<file path="src/rtl/lsu_pkg.sv">
// Shared types for the load/store unit: funct3 codes, FSM states, access sizes
// and the registered request record.
package lsu_pkg;

  localparam logic [2:0] F3_B  = 3'b000;
  localparam logic [2:0] F3_H  = 3'b001;
  localparam logic [2:0] F3_W  = 3'b010;
  localparam logic [2:0] F3_BU = 3'b100;
  localparam logic [2:0] F3_HU = 3'b101;

  typedef enum logic [2:0] {IDLE, RD, RD_WAIT, WR, RESP} lsu_state_e;

  typedef enum logic [1:0] {SZ_B, SZ_H, SZ_W} lsu_size_e;

  typedef struct packed {
    logic      store;
    lsu_size_e size;
    logic      uns;
    logic [1:0] off;
  } lsu_req_t;

  // Unknown encodings fall back to a full word; BU/HU are load-only codes.
  function automatic lsu_size_e decode_size(input logic store, input logic [2:0] f3);
    if (f3 == F3_B || (!store && f3 == F3_BU)) return SZ_B;
    if (f3 == F3_H || (!store && f3 == F3_HU)) return SZ_H;
    if (f3 == F3_W) return SZ_W;
    return SZ_W;
  endfunction

endpackage

</file>
<file path="src/rtl/lsu_align.sv">
// Combinational lane steering: extends loaded sub-words and merges store data
// into the previously read memory word.
module lsu_align
  import lsu_pkg::*;
#(
  parameter int XLEN = 32
) (
  input  logic [XLEN-1:0] rd_word,
  input  lsu_size_e       size,
  input  logic            uns,
  input  logic [1:0]      off,
  input  logic [XLEN-1:0] new_data,
  output logic [XLEN-1:0] load_data,
  output logic [XLEN-1:0] merged_word
);

  logic [7:0]  lane_b;
  logic [15:0] lane_h;

  assign lane_b = rd_word[{off, 3'b000} +: 8];
  assign lane_h = rd_word[{off[1], 4'b0000} +: 16];

  always_comb begin
    load_data   = rd_word;
    merged_word = new_data;
    case (size)
      SZ_B: begin
        load_data = {{(XLEN-8){lane_b[7] & ~uns}}, lane_b};
        merged_word = rd_word;
        merged_word[{off, 3'b000} +: 8] = new_data[7:0];
      end
      SZ_H: begin
        load_data = {{(XLEN-16){lane_h[15] & ~uns}}, lane_h};
        merged_word = rd_word;
        merged_word[{off[1], 4'b0000} +: 16] = new_data[15:0];
      end
      default: ;
    endcase
  end

endmodule

</file>
<file path="src/rtl/load_store_unit.sv">
// Single-outstanding load/store initiator for a word-wide data_mem; sub-word
// stores are read-modify-write. Define MISALIGN_TRAP_EN to trap misaligned accesses.
module load_store_unit
  import lsu_pkg::*;
#(
  parameter int MEM_AW = 20,
  parameter int XLEN   = 32
) (
  input  logic              clk,
  input  logic              rst,
  // req: a transfer happens on a rising edge where req_valid && req_ready;
  // fields are captured then and ignored afterwards. rsp_valid is a 1-cycle pulse.
  input  logic              req_valid,
  output logic              req_ready,
  input  logic              req_store,
  input  logic [2:0]        req_funct3,
  input  logic [XLEN-1:0]   req_addr,
  input  logic [XLEN-1:0]   req_wdata,
  output logic              rsp_valid,
  output logic [XLEN-1:0]   rsp_rdata,
  output logic              rsp_err,
  output logic              mem_ren,
  output logic              mem_wen,
  output logic [MEM_AW-1:0] mem_addr,
  output logic [XLEN-1:0]   mem_wdata,
  input  logic [XLEN-1:0]   mem_rdata,
  output lsu_state_e        dbg_state
);

  lsu_state_e      state, state_next;
  lsu_req_t        req_q;
  logic [MEM_AW-1:0] addr_q;
  logic [XLEN-1:0] wr_q, rdata_q;
  logic            err_q;

  lsu_size_e       req_size;
  logic            req_uns;
  logic [1:0]      req_off;
  logic            trap;
  logic            accept;
  logic [XLEN-1:0] load_data, merged_word;
  logic            unused_addr_hi;

  assign req_size       = decode_size(req_store, req_funct3);
  assign req_uns        = !req_store && req_funct3[2];
  assign accept         = req_valid && (state == IDLE);
  assign unused_addr_hi = ^req_addr[XLEN-1:MEM_AW];

`ifdef MISALIGN_TRAP_EN
  assign req_off = req_addr[1:0];
  assign trap    = (req_size == SZ_H && req_addr[0]) ||
                   (req_size == SZ_W && req_addr[1:0] != 2'b00);
`else
  // Without trapping, misaligned low bits are simply dropped.
  always_comb begin
    req_off = req_addr[1:0];
    if (req_size == SZ_H) req_off = {req_addr[1], 1'b0};
    if (req_size == SZ_W) req_off = 2'b00;
  end
  assign trap = 1'b0;
`endif

  always_comb begin
    state_next = state;
    case (state)
      IDLE: begin
        if (req_valid) begin
          if (trap)                                state_next = RESP;
          else if (req_store && req_size == SZ_W)  state_next = WR;
          else                                     state_next = RD;
        end
      end
      RD:      state_next = RD_WAIT;
      RD_WAIT: state_next = req_q.store ? WR : RESP;
      WR:      state_next = RESP;
      RESP:    state_next = IDLE;
      default: state_next = IDLE;
    endcase
  end

  always_ff @(posedge clk) begin
    if (rst) begin
      state   <= IDLE;
      req_q   <= '0;
      addr_q  <= '0;
      wr_q    <= '0;
      rdata_q <= '0;
      err_q   <= 1'b0;
    end else begin
      state <= state_next;
      if (accept) begin
        req_q   <= '{store: req_store, size: req_size, uns: req_uns, off: req_off};
        addr_q  <= {req_addr[MEM_AW-1:2], 2'b00};
        wr_q    <= req_wdata;
        rdata_q <= '0;
        err_q   <= trap;
      end
      // Read data arrives during RD_WAIT: either the load result or the RMW merge.
      if (state == RD_WAIT) begin
        if (req_q.store) wr_q    <= merged_word;
        else             rdata_q <= load_data;
      end
    end
  end

  lsu_align #(.XLEN(XLEN)) u_align (
    .rd_word     (mem_rdata),
    .size        (req_q.size),
    .uns         (req_q.uns),
    .off         (req_q.off),
    .new_data    (wr_q),
    .load_data   (load_data),
    .merged_word (merged_word)
  );

  assign req_ready = (state == IDLE);
  assign rsp_valid = (state == RESP);
  assign rsp_rdata = rdata_q;
  assign rsp_err   = err_q;
  assign mem_ren   = (state == RD);
  assign mem_wen   = (state == WR);
  assign mem_addr  = addr_q;
  assign mem_wdata = wr_q;
  assign dbg_state = state;

endmodule

</file>
<file path="config.mk">
export PLATFORM = asap7
export DESIGN_NAME = load_store_unit
export DESIGN_NICKNAME = d
export VERILOG_FILES = /design/src/rtl/lsu_pkg.sv /design/src/rtl/lsu_align.sv /design/src/rtl/load_store_unit.sv
export SDC_FILE = /design/constraint.sdc
export NUM_CORES = 1
export LEC_CHECK = 0
export BUFFER_PORTS_ARGS = -buffer_cell BUFx2_ASAP7_75t_R
export CORE_ASPECT_RATIO = 0.6
export CORE_MARGIN = 3
export CORE_UTILIZATION = 45
export CORNER = TC
export CTS_CLUSTER_SIZE = 14
export DETAILED_ROUTE_END_ITERATION = 8
export HOLD_SLACK_MARGIN = 8.0
export PLACE_DENSITY = 0.73
export SYNTH_ARGS = -nofsm -noshare
export SYNTH_HDL_FRONTEND = slang
export SYNTH_SLANG_ARGS = --single-unit
</file>
<file path="constraint.sdc">
# times in ps, capacitances in fF
create_clock -name clk -period 770 [get_ports clk]
set_clock_uncertainty 10 [all_clocks]
set_input_delay 115.5 -clock clk [delete_from_list [all_inputs] [get_ports clk]]
set_output_delay 115.5 -clock clk [all_outputs]
set_load 1 [all_outputs]
</file>
# Word level (Yosys, flattened, before mapping)

Cells that the tools add are included.

Input port bits: 103
Output and inout port bits: 92
Memories kept: 0
Memory bits (read-only): 0
Word-level logic and storage cells: 71
Memory bits (writable): 0
Flip-flop bits (word level): 91
Bits in latches: 0

Mux-type cells: 28
Shifts and indexed selects: 6
Reduce and logical (&&, ||, !) cells: 11
Multiply operators: 0
Bitwise logic cells: 3
Eq/ne operators: 13
Magnitude comparators: 0
Div/mod/pow operators: 0
Add/subtract/negate cells: 2

Operators with widths:

| operator                | number |
|---|---|
| $mux 32                 | 6 |
| $pmux 32 s2             | 2 |
| $bwmux 32               | 2 |
| $shift 16x7->32 const A | 1 |
| $shift 8x7->32 const A  | 1 |
| $shiftx 16x7->32        | 1 |
| $shiftx 32x6->16        | 1 |
| $shiftx 32x6->8         | 1 |
| $shiftx 8x7->32         | 1 |
| $mux 2                  | 8 |
| $neg 5->7               | 2 |
| $pmux 3 s4              | 1 |
| $eq 3x2->1 const B      | 3 |
| $eq 3x3->1 const B      | 3 |
| $mux 1                  | 7 |
| $eq 3x1->1 const B      | 2 |
| $logic_not 3->1         | 2 |
| $mux 3                  | 2 |
| $logic_and 1x1->1       | 5 |
| $eq 2x1->1 const B      | 2 |
| $ne 4x2->1 const B      | 1 |
| $and 1x1->1             | 2 |
| $eq 2x2->1 const B      | 1 |
| $logic_not 2->1         | 1 |
| 4 further kinds         | 5 |

# Depth between registers and ports, before layout

Gate-level depths: netlist of run 1.

Depth after elaboration: 15
Mapped depth: 8
Gate-level depth less buffers: 5

# Cells and area by module

Synthesis of run 1 repeated with hierarchy kept, for this count alone.

Cell total of the unflattened synthesis: 767
Area total of the unflattened synthesis: 90.615 µm²

Modules (own cells, without submodules):

| module          | sequential area each (µm²) | cells each | area an instance (µm²) | times used |
|---|---|---|---|---|
| load_store_unit | 26.536                     | 521        | 63.408                 | 1 |
| lsu_align       | 0.000                      | 246        | 27.206                 | 1 |

# Worst setup path after synthesis of run 1

Ideal clock, no wire load.

Path kind: input to register
Start point: input port mem_rdata[23]
End point: register rdata_q[21] (netlist: rsp_rdata[21])
Stages: 7
Slack: 462.3 ps
Required time: 739.6 ps
Arrival time: 277.3 ps
Library setup time: 20.4 ps
Cell sequence: AND2x4 > AOI211x1 > OR4x2 > OA21x2 > BUFx6f > BUFx12f > AOI211x1

Word-level cells in the longest chain between the ends: 5

Ends and longest elaborated chain:

| what                   | RTL line               | source |
|---|---|---|
| start: declaration     | load_store_unit.sv:26  | `input logic [XLEN-1:0] mem_rdata,` |
| $shiftx 32x6->8        | lsu_align.sv:20        | `assign lane_b = rd_word[{off, 3'b000} +: 8];` |
| $and 1x1->1            | lsu_align.sv:28        | `load_data = {{(XLEN-8){lane_b[7] & ~uns}}, lane_b};` |
| $pmux 32 s2            | lsu_align.sv:26        | `case (size)` |
| $mux 32                | load_store_unit.sv:100 | `if (req_q.store) wr_q <= merged_word;` |
| $mux 32                | load_store_unit.sv:99  | `if (state == RD_WAIT) begin` |
| end signal: assignment | load_store_unit.sv:101 | `else rdata_q <= load_data;` |
| end: declaration       | load_store_unit.sv:33  | `logic [XLEN-1:0] wr_q, rdata_q;` |

Every way passes these cells.
A chain may end at the register's enable or synchronous reset.

# Final worst setup path of run 1

Start point: register state[2] (netlist: dbg_state[2])
End point: register wr_q[10] (netlist: mem_wdata[10])

Word-level cells in the longest chain between the ends: 5
Elaborated cells on any way between the ends: 7

Ends and longest elaborated chain:

| what                     | RTL line               | source |
|---|---|---|
| start: declaration       | load_store_unit.sv:30  | `lsu_state_e state, state_next;` |
| start signal: assignment | load_store_unit.sv:90  | `state <= state_next;` |
| $logic_not 3->1          | load_store_unit.sv:46  | `assign accept = req_valid && (state == IDLE);` |
| $logic_and 1x1->1        | load_store_unit.sv:46  |  |
| $mux 32                  | load_store_unit.sv:91  | `if (accept) begin` |
| $mux 32                  | load_store_unit.sv:100 |  |
| $mux 32                  | load_store_unit.sv:99  |  |
| end signal: assignment   | load_store_unit.sv:94  | `wr_q <= req_wdata;` |
| end signal: assignment   | load_store_unit.sv:100 |  |
| end: declaration         | load_store_unit.sv:33  |  |

Parallel ways exist; a longest one is shown, timed or not.

==> metrics.txt, run 1 <==
first-pass GRT wire length=roughly 3800 µm; Post-Syn Instances=681; CTS Hold Buffers Added=0; Setup-failing EPs final=0; status=complete, no violations; area leader, netlist=DFFHQNx1; Fmax=2010 MHz; I/O Buffers=179; Clk pwr share=between 20 and 25%; Leakage Power=83.7 nW; Slew HR=18.2%; Multi-input gate area=45.8 µm²; Final Power=0.371 mW; via count=7188; Worst Hold End=rsp_rdata[2]; HPWL after DPL=~2200 µm; Syn-to-layout area delta=15.1%; top cells by count, synth=INVx1 (100), DFFHQNx1 (91), OA21x2 (77); remaining antenna violation count=0; power per standard cell area=3930 nW/µm²; Die Wd=between 20 and 25 µm; Synth Register Bits=91; die height=16.5 µm; Starting Density=about 47%; Setup Buffers After CTS=0; asr flop ratio synth=0%; Main synth FF type=DFFHQNx1; vias per inst=~8; Worst VDD drop=0.00126 V; clk root buf=BUFx4; Reg power frac=45.6%; Comb pwr share=32.2%; worst skew pair latency=68 ps; final wirelength=2660 µm; vias in the first global route=6439; clock slew at reported path FFs=29 ps; H-tree lvl count=3; Nets=921; RSZ-0062 raised after global routing=false; Seq/Total Area, Yosys=32.3%; largest net degree at the start of global routing=54; syn_area_per_cell=0.120 µm²; FF-to-FF End=mem_wdata[10]; Routed WL per cell=2.96 µm; # fillers=between 900 and 1000; Cells after DPL=881; Num CTS Buffers=9; Net Sw Frac=32.9%; Top Ports=195; CTS resizes=0; Worst-Margin Slew=262 ps; register area=about 27 µm²; CORE AREA=between 150 and 200 µm²; WP data arrival=between 500 and 600 ps; Startpoint Class=register; number of diodes=0; clk buf depth=2; worst hold start=rsp_rdata[2]; row count=37; final hold violation count=0; Final Non-Filler Cells=897; Slew Limit Fails=0; Tmin final=about 500 ps; Internal Dissipation=0.249 mW; Synthesis Warnings=1; CP endpoint kind=register; synth top area cells=DFFHQNx1 (32%), OA21x2 (9.6%), OA211x2 (7.5%), INVx1 (5.3%), NAND2x1 (5.2%); Distinct cells, synth=34; Hold/Removal Path Class=reg2reg; First DRT Iteration DRCs=241; Setup CP Type=reg2reg; Hold Path Cell Cnt=1; CTS tree=built; gpl congestion=between 0.5 and 0.6; Crit Path Max Fanout=31; gr usage total=7.89%; drt drc=0; share of cells above drive strength 1=47.8%; reg2reg start=dbg_state[2]; most numerous cell in the Yosys netlist=INVx1; Worst Path Required=815 ps; Final Cycle Share=64.7%; die area=386 µm²; Reg2Reg Depth=5; synthesized cell area=82.0 µm²; r2r setup slk=between 200 and 300 ps; Initial DRT Pass Iterations=4; Clock Sinks=a little over 90; total grt overflow=0; Setup TNS Final=0 ps; top-area cell type share of the netlist area=approximately 32%; max cap viols=0; Psw=0.122 mW
area by class of cell:
type	instances	area share, %
sequential	91	28.1
clock inverter	3	0.263
inverter	106	5.05
timing repair buffer	183	14.2
multi-input combinational	424	48.5
tie	3	0.139
clock buffer	13	1.47
tap	74	2.29
cell usage in the layout (no fill, tap or decap):
cell / count
NOR2x1: 9
OR3x1: 38
OA211x2: 53
AND2x2: 29
OR4x1: 5
BUFx2: 181
INVx3: 3
BUFx4: 9
TIELOx1: 3
NAND2x1: 49
INVx1: 100
AO22x1: 3
AND4x2: 1
OAI21x1: 4
OAI22x1: 6
BUFx3: 4
INVx5: 1
AO21x1: 36
BUFx10: 1
OR4x2: 1
AND3x1: 16
AOI21x1: 17
AOI211x1: 21
OA22x2: 10
DFFHQNx2: 1
AO32x1: 4
OA21x2: 77
BUFx4f: 1
AND2x4: 2
DFFHQNx1: 90
INVx4: 1
AOI22x1: 8
OR2x2: 10
AO221x1: 21
NAND2x2: 1
INVx2: 4
OA31x2: 3
registers in the layout, summed over array words and instances (netlist names):
register / count
dbg_state: 3
mem_addr: 18
rsp_rdata: 32
req_q: 6
mem_wdata: 32
per-layer routing:
metal	up-vias	track usage (%)	wire length (µm)	part of all wire, %
M1	2636	-	-	-
M2	3742	16.5	910	34
M3	647	12.1	975	37
M4	154	6.48	518	19
M5	7	4.30	251	9.4
M6	2	0	1	0.038
M7	-	0	0	0
per-stage QoR:
step / utilization [%] / worst slack, ps / cell area, µm² / hold slack, ps
global placement: 53.4 / 288 / 92.8 / 42.7
detailed placement: 53.4 / 281 / 92.8 / 42.9
global route: 54.4 / 251 / 94.4 / 43.5
floorplan: - / 462 / 82.1 / 40.7
CTS: 54.4 / 279 / 94.4 / 42.6
finish: 54.4 / 272 / 94.4 / 42.7
power by group through the flow:
stage / logic, mW / clock network, mW / registers, mW
floorplan: 0.0933 / 0 / 0.171
global placement: 0.117 / 0 / 0.175
detailed placement: 0.119 / 0 / 0.175
CTS: 0.120 / 0.0829 / 0.169
global route: 0.126 / 0.0868 / 0.170
finish: 0.120 / 0.0823 / 0.169
how the worst max path moves through the flow:
stage                     slack [ps]            end     startpoint
after global placement           288  mem_wdata[10]   dbg_state[2]
final                            272  mem_wdata[10]   dbg_state[2]
after global routing             251  mem_wdata[10]   dbg_state[2]
after detailed placement         281  mem_wdata[10]   dbg_state[2]
after CTS                        279  mem_wdata[10]   dbg_state[2]
after floorplan                  462  rsp_rdata[21]  mem_rdata[23]
kinds of logic (layout without fill, tap and decap cells):
kind of cell           Yosys count  count (layout)  share of synthesized area, %
AOI/OAI and AO/OA              263             263                          38.3
buffers and inverters          165             305                          11.8
DFF                             91              91                          32.3
other                            1               3                        0.0533
and+or+nand+nor                161             161                          17.5
worst max-delay path, stage by stage, from the launching register on:
cell	delay, ps
DFFHQNx1	76
NAND2x1	115
NOR2x1	153
AO21x1	53
NOR2x1	28
AO221x1	39
No activity file was read; power rests on OpenSTA's default activity.
==> run 2: changes to the inputs <==
- PLACE_DENSITY: 0.73 -> 0.76
- clock period: 770 -> 410 ps (I/O delays scaled with it)
==> run 2 against run 1 <==
Clock power increased by 120%. Sequential power increased by 85%. Global-route usage decreased by 0.11 points. Critical path type unchanged. Largest cell class unchanged.
==> metrics.txt, run 2 (synthesis results as in run 1) <==
Startpoint Class=register; CP endpoint kind=register; Worst Setup SP=dbg_state[1]; Top Ports=195; Crit Path Max Fanout=30; Worst-Margin Slew=177 ps; max cap viols=0; via count=7162; Slew Limit Fails=0; gr usage total=under 10%; Die Wd=23.4 µm; largest net degree at the start of global routing=53; M3 wire length=918 µm; Initial DRT Pass Iterations=4; row count=37; WP data arrival=383 ps; vias per inst=~8; HPWL after DPL=2120 µm; Cells after DPL=894; r2r setup slk=78 ps; Buffers & Inverters on Critical Path=2; Slew HR=44.7%; H-tree lvl count=3; total grt overflow=0; Leakage Power=87.0 nW; CORE AREA=around 170 µm²; number of diodes=0; worst path cell trace=NAND2x2, BUFx3, NOR2x1, BUFx3, AO21x1, OA211x2; # fillers=994; Top Family by Delay on Critical Path=buffers and inverters; Worst VDD drop=0.00179 V; power per standard cell area=7540 nW/µm²; M2 WL=923 µm; most common cell after layout, fill and taps aside=BUFx2; M4 WL post-DR=528 µm; CTS resizes=0; First DRT Iteration DRCs=242; vias in the first global route=6047; Post-Route Utilization=55.5%; clk buf depth=2; die area=386 µm²; first-pass GRT wire length=3700 µm; I/O Buffers=179; Setup Buffers After CTS=0; status=complete, no violations; final wirelength=2620 µm; Starting Density=~47%; die height=16.5 µm; most frequent cells in the layout=BUFx2 (186), INVx1 (100), DFFHQNx1 (90); RSZ-0062 raised after global routing=false; Hold Path Cell Cnt=3; Multi-input gate area=45.8 µm²; gpl congestion=0.577; Num CTS Buffers=9; Worst Hold End=rsp_rdata[3]; Tmin final=332 ps; Final Non-Filler Cells=916; Routed WL per cell=around 2.9 µm; most used cell, CP=BUFx3; reg2reg start=dbg_state[1]; register area=roughly 27 µm²; Clock Sinks=91; share of cells above drive strength 1=48.9%; Hold/Removal Path Class=in2reg; CTS tree=built; Final Power=0.728 mW; clk root buf=BUFx4; Syn-to-layout area delta=17.6%; Fmax=3020 MHz; Final Cycle Share=between 80% and 90%; worst skew pair latency=68 ps; worst hold start=mem_rdata[3]; Crit-path slowest cell=DFFHQNx1; remaining antenna violation count=0; clock slew at reported path FFs=29 ps; Setup-failing EPs final=0; Nets=940; critical path's largest stage delay=between 80 and 90 ps; Setup TNS Final=0 ps; Setup CP Type=reg2reg; Reg2Reg Depth=6; Worst Path Required=between 400 and 500 ps; FF-to-FF End=mem_wdata[25]; final hold violation count=0; drt drc=0
## run 2: cell types whose count changed in the layout (fill, tap and decap cells not counted)
cell,before,now
BUFx3,4,16
BUFx2,181,186
INVx3,3,2
BUFx24,0,1
INVx5,1,0
INVx6,0,2
BUFx6f,0,1
## run 2: area by class of cell
class                           instances  share of cell area [%]
Multi-Input combinational cell        424                    47.5
Sequential cell                        91                    27.5
Timing Repair Buffer                  202                    15.6
Inverter                              106                    4.94
Tap cell                               74                    2.24
Clock buffer                           13                    1.81
Clock inverter                          3                   0.317
Tie cell                                3                   0.136
## run 2: routing by layer
layer / GRT usage (%) / vias to the layer above / part of all wire, %
M2: 17.5 / 3659 / 35
M3: 11.4 / 685 / 35
M5: 4.16 / 6 / 9.2
M7: 0 / - / 0
M4: 5.75 / 138 / 20
M1: - / 2674 / -
M6: 0 / 0 / 0.23
## run 2: per-stage QoR
step	hold WS (ps)	worst slack, ps	instance area [µm²]
2_1_floorplan	40.7	127	82.1
3_3_place_gp	42.2	85.8	94.0
3_5_place_dp	42.7	85.4	94.0
4_1_cts	8.58	80.8	96.3
5_1_grt	8.95	64.7	96.5
6_report	9.77	78.4	96.5
## run 2: how the worst max path moves through the flow
stage                    end  cells past startpoint
6_report       mem_wdata[25]                      6
3_3_place_gp    mem_wdata[2]                      5
4_1_cts        mem_wdata[17]                      6
5_1_grt        mem_wdata[16]                      6
2_1_floorplan   mem_wdata[6]                      7
3_5_place_dp   mem_wdata[17]                      6
## run 2: worst min-delay path: cells and delay by family
family | cells | cell delay (ps)
AO/OA/AOI/OAI | 2 | 21
buffers and inverters | 1 | 19
## run 2: timing repair
item / CTS / global route
endpoints found under the setup margin: 0 / 0
hold endpoints to repair: 4 / 2
hold buffers: 4 / 2
## run 2: where the power goes
part | internal (mW) | switching [mW]
sequential | 0.297 | 0.0144
combinational | 0.110 | 0.123
clock | 0.0854 | 0.0980
total | 0.493 | 0.235
==> run 3: changes to the inputs <==
- PLACE_DENSITY: 0.76 -> 0.73
- clock period: 410 -> 320 ps (I/O delays scaled with it)
==> run 3 against run 2 <==
Global-route usage increased by 0.17 points. Critical path depth down 1. Register-to-register slack got worse by 72 ps. Die area did not move. Final cell count grew 2.6%. Count of clock-buffer cells in the layout did not move. Largest cell class unchanged. Largest power group unchanged.
==> metrics.txt, run 3 (synthesis results as in run 1) <==
final wirelength=2650 µm; RSZ-0062 raised after global routing=false; most common cell after layout, fill and taps aside=BUFx2; CTS tree=built; gpl congestion=0.583; Hold/Removal Path Class=in2reg; Startpoint Class=register; Buffers & Inverters on Critical Path=1; Top Family by Delay on Critical Path=compound AO/OA/AOI/OAI gates; Worst VDD drop=0.00266 V; Setup TNS Final=0 ps; HPWL after DPL=2220 µm; Starting Density=47.2%; Die Wd=23.4 µm; largest net degree at the start of global routing=31; first-pass GRT wire length=3800 µm; critical path's largest stage delay=91 ps; total grt overflow=0; Final Non-Filler Cells=940; Setup Buffers After CTS=0; Final Power=0.905 mW; Clock Sinks=91; Reg power frac=44.2%; via count=7253; most frequent cells in the layout=BUFx2 (204), INVx1 (100), DFFHQNx1 (89); clk buf depth=2; row count=37; vias per inst=7.72; max cap viols=0; die area=roughly 390 µm²; vias in the first global route=6540; WP data arrival=355 ps; clk root buf=BUFx4; Initial DRT Pass Iterations=4; status=complete, no violations; I/O Buffers=179; clock slew at reported path FFs=26 ps; gr usage total=7.94%; Slew Limit Fails=0; Net Sw Frac=31.9%; Num CTS Buffers=9; CP endpoint kind=register; number of diodes=0; worst skew pair latency=67 ps; Syn-to-layout area delta=19.9%; Crit Path Max Fanout=16; Worst Path Required=361 ps; Setup CP Type=reg2reg; Crit-path slowest cell=DFFHQNx1; final hold violation count=0; Top Ports=between 150 and 200; Cells after DPL=902; Internal Dissipation=0.616 mW; Final Cycle Share=98.1%; Tmin final=roughly 310 ps; Clk pwr share=21.7%; CORE AREA=174 µm²; power per standard cell area=9200 nW/µm²; share of cells above drive strength 1=50.6%; Fmax=3190 MHz; H-tree lvl count=3; drt drc=0; Psw=~0.29 mW; # fillers=916; Comb pwr share=34.1%; die height=16.5 µm; remaining antenna violation count=0; Nets=966; Setup-failing EPs final=0; worst path cell trace=INVx4, AOI211x1, OR4x2, OA21x2, AOI211x1; First DRT Iteration DRCs=207; Leakage Power=89.5 nW; Worst-Margin Slew=104 ps; Slew HR=67.6%; most used cell, CP=AOI211x1; Routed WL per cell=approximately 2.8 µm
run 3: cell types whose count changed in the layout (fill, tap and decap cells not counted), sizes merged:
cell | previous run | this run
INV | 109 | 107
BUF | 215 | 241
run 3: layer usage:
metal | vias to the layer above | share of wire [%] | global-route usage (%) | wire length (µm)
M2 | 3737 | 34 | 16.9 | 909
M6 | 0 | 0 | 0 | 0
M7 | - | 0 | 0 | 0
M1 | 2724 | - | - | -
M4 | 138 | 20 | 6.07 | 518
M3 | 650 | 37 | 12.2 | 979
M5 | 4 | 9.2 | 4.38 | 244
run 3: per-stage QoR:
| stage | setup WS [ps] | cell area (µm²) | hold WS, ps | util (%) |
|---|---|---|---|---|
| 2_1_floorplan | 37.3 | 82.1 | 40.7 | - |
| 3_3_place_gp | 16.2 | 94.9 | 43.3 | 54.6 |
| 3_5_place_dp | 12.4 | 94.9 | 43.8 | 54.6 |
| 4_1_cts | 5.93 | 97.9 | 8.16 | 56.4 |
| 5_1_grt | 0.238 | 98.3 | 9.02 | 56.6 |
| 6_report | 6.06 | 98.3 | 13.3 | 56.6 |
run 3: worst paths after layout:
check	slack [ps]	startpoint	to	cells after the start
min	13	req_wdata[13]	mem_wdata[13]	3
max	6	req_q[0]	rsp_rdata[26]	5
max reg2reg	6	req_q[0]	rsp_rdata[26]	5
min reg2reg	44	rsp_rdata[4]	rsp_rdata[4]	1
run 3: power groups by stage:
stage	sequential [mW]	clock [mW]	combinational, mW
floorplan	0.411	0	0.224
global placement	0.414	0	0.298
detailed placement	0.414	0	0.302
CTS	0.400	0.198	0.308
global route	0.402	0.207	0.325
finish	0.400	0.197	0.308
run 3: worst register-to-register path, stage by stage (launching register included):
cell	delay, ps
DFFHQNx1	91
INVx4	33
AOI211x1	23
OR4x2	63
OA21x2	51
AOI211x1	27
run 3: area by class of cell:
type                       count  area (µm²)  share of cell area, %
multi-input combinational    424        45.8                   46.6
tap                           74        2.16                   2.19
timing repair buffer         228        17.3                   17.6
tie                            3       0.131                  0.133
inverter                     106        4.77                   4.85
clock inverter                 1      0.0729                 0.0741
sequential                    91        26.6                   27.0
clock buffer                  13        1.52                   1.54
run 3: timing repair:
action                                  4_1_cts  5_1_grt
endpoints found under the hold margin        19        5
endpoints found under the setup margin        0       25
hold buffers                                 19        5
resized for setup                             0        4
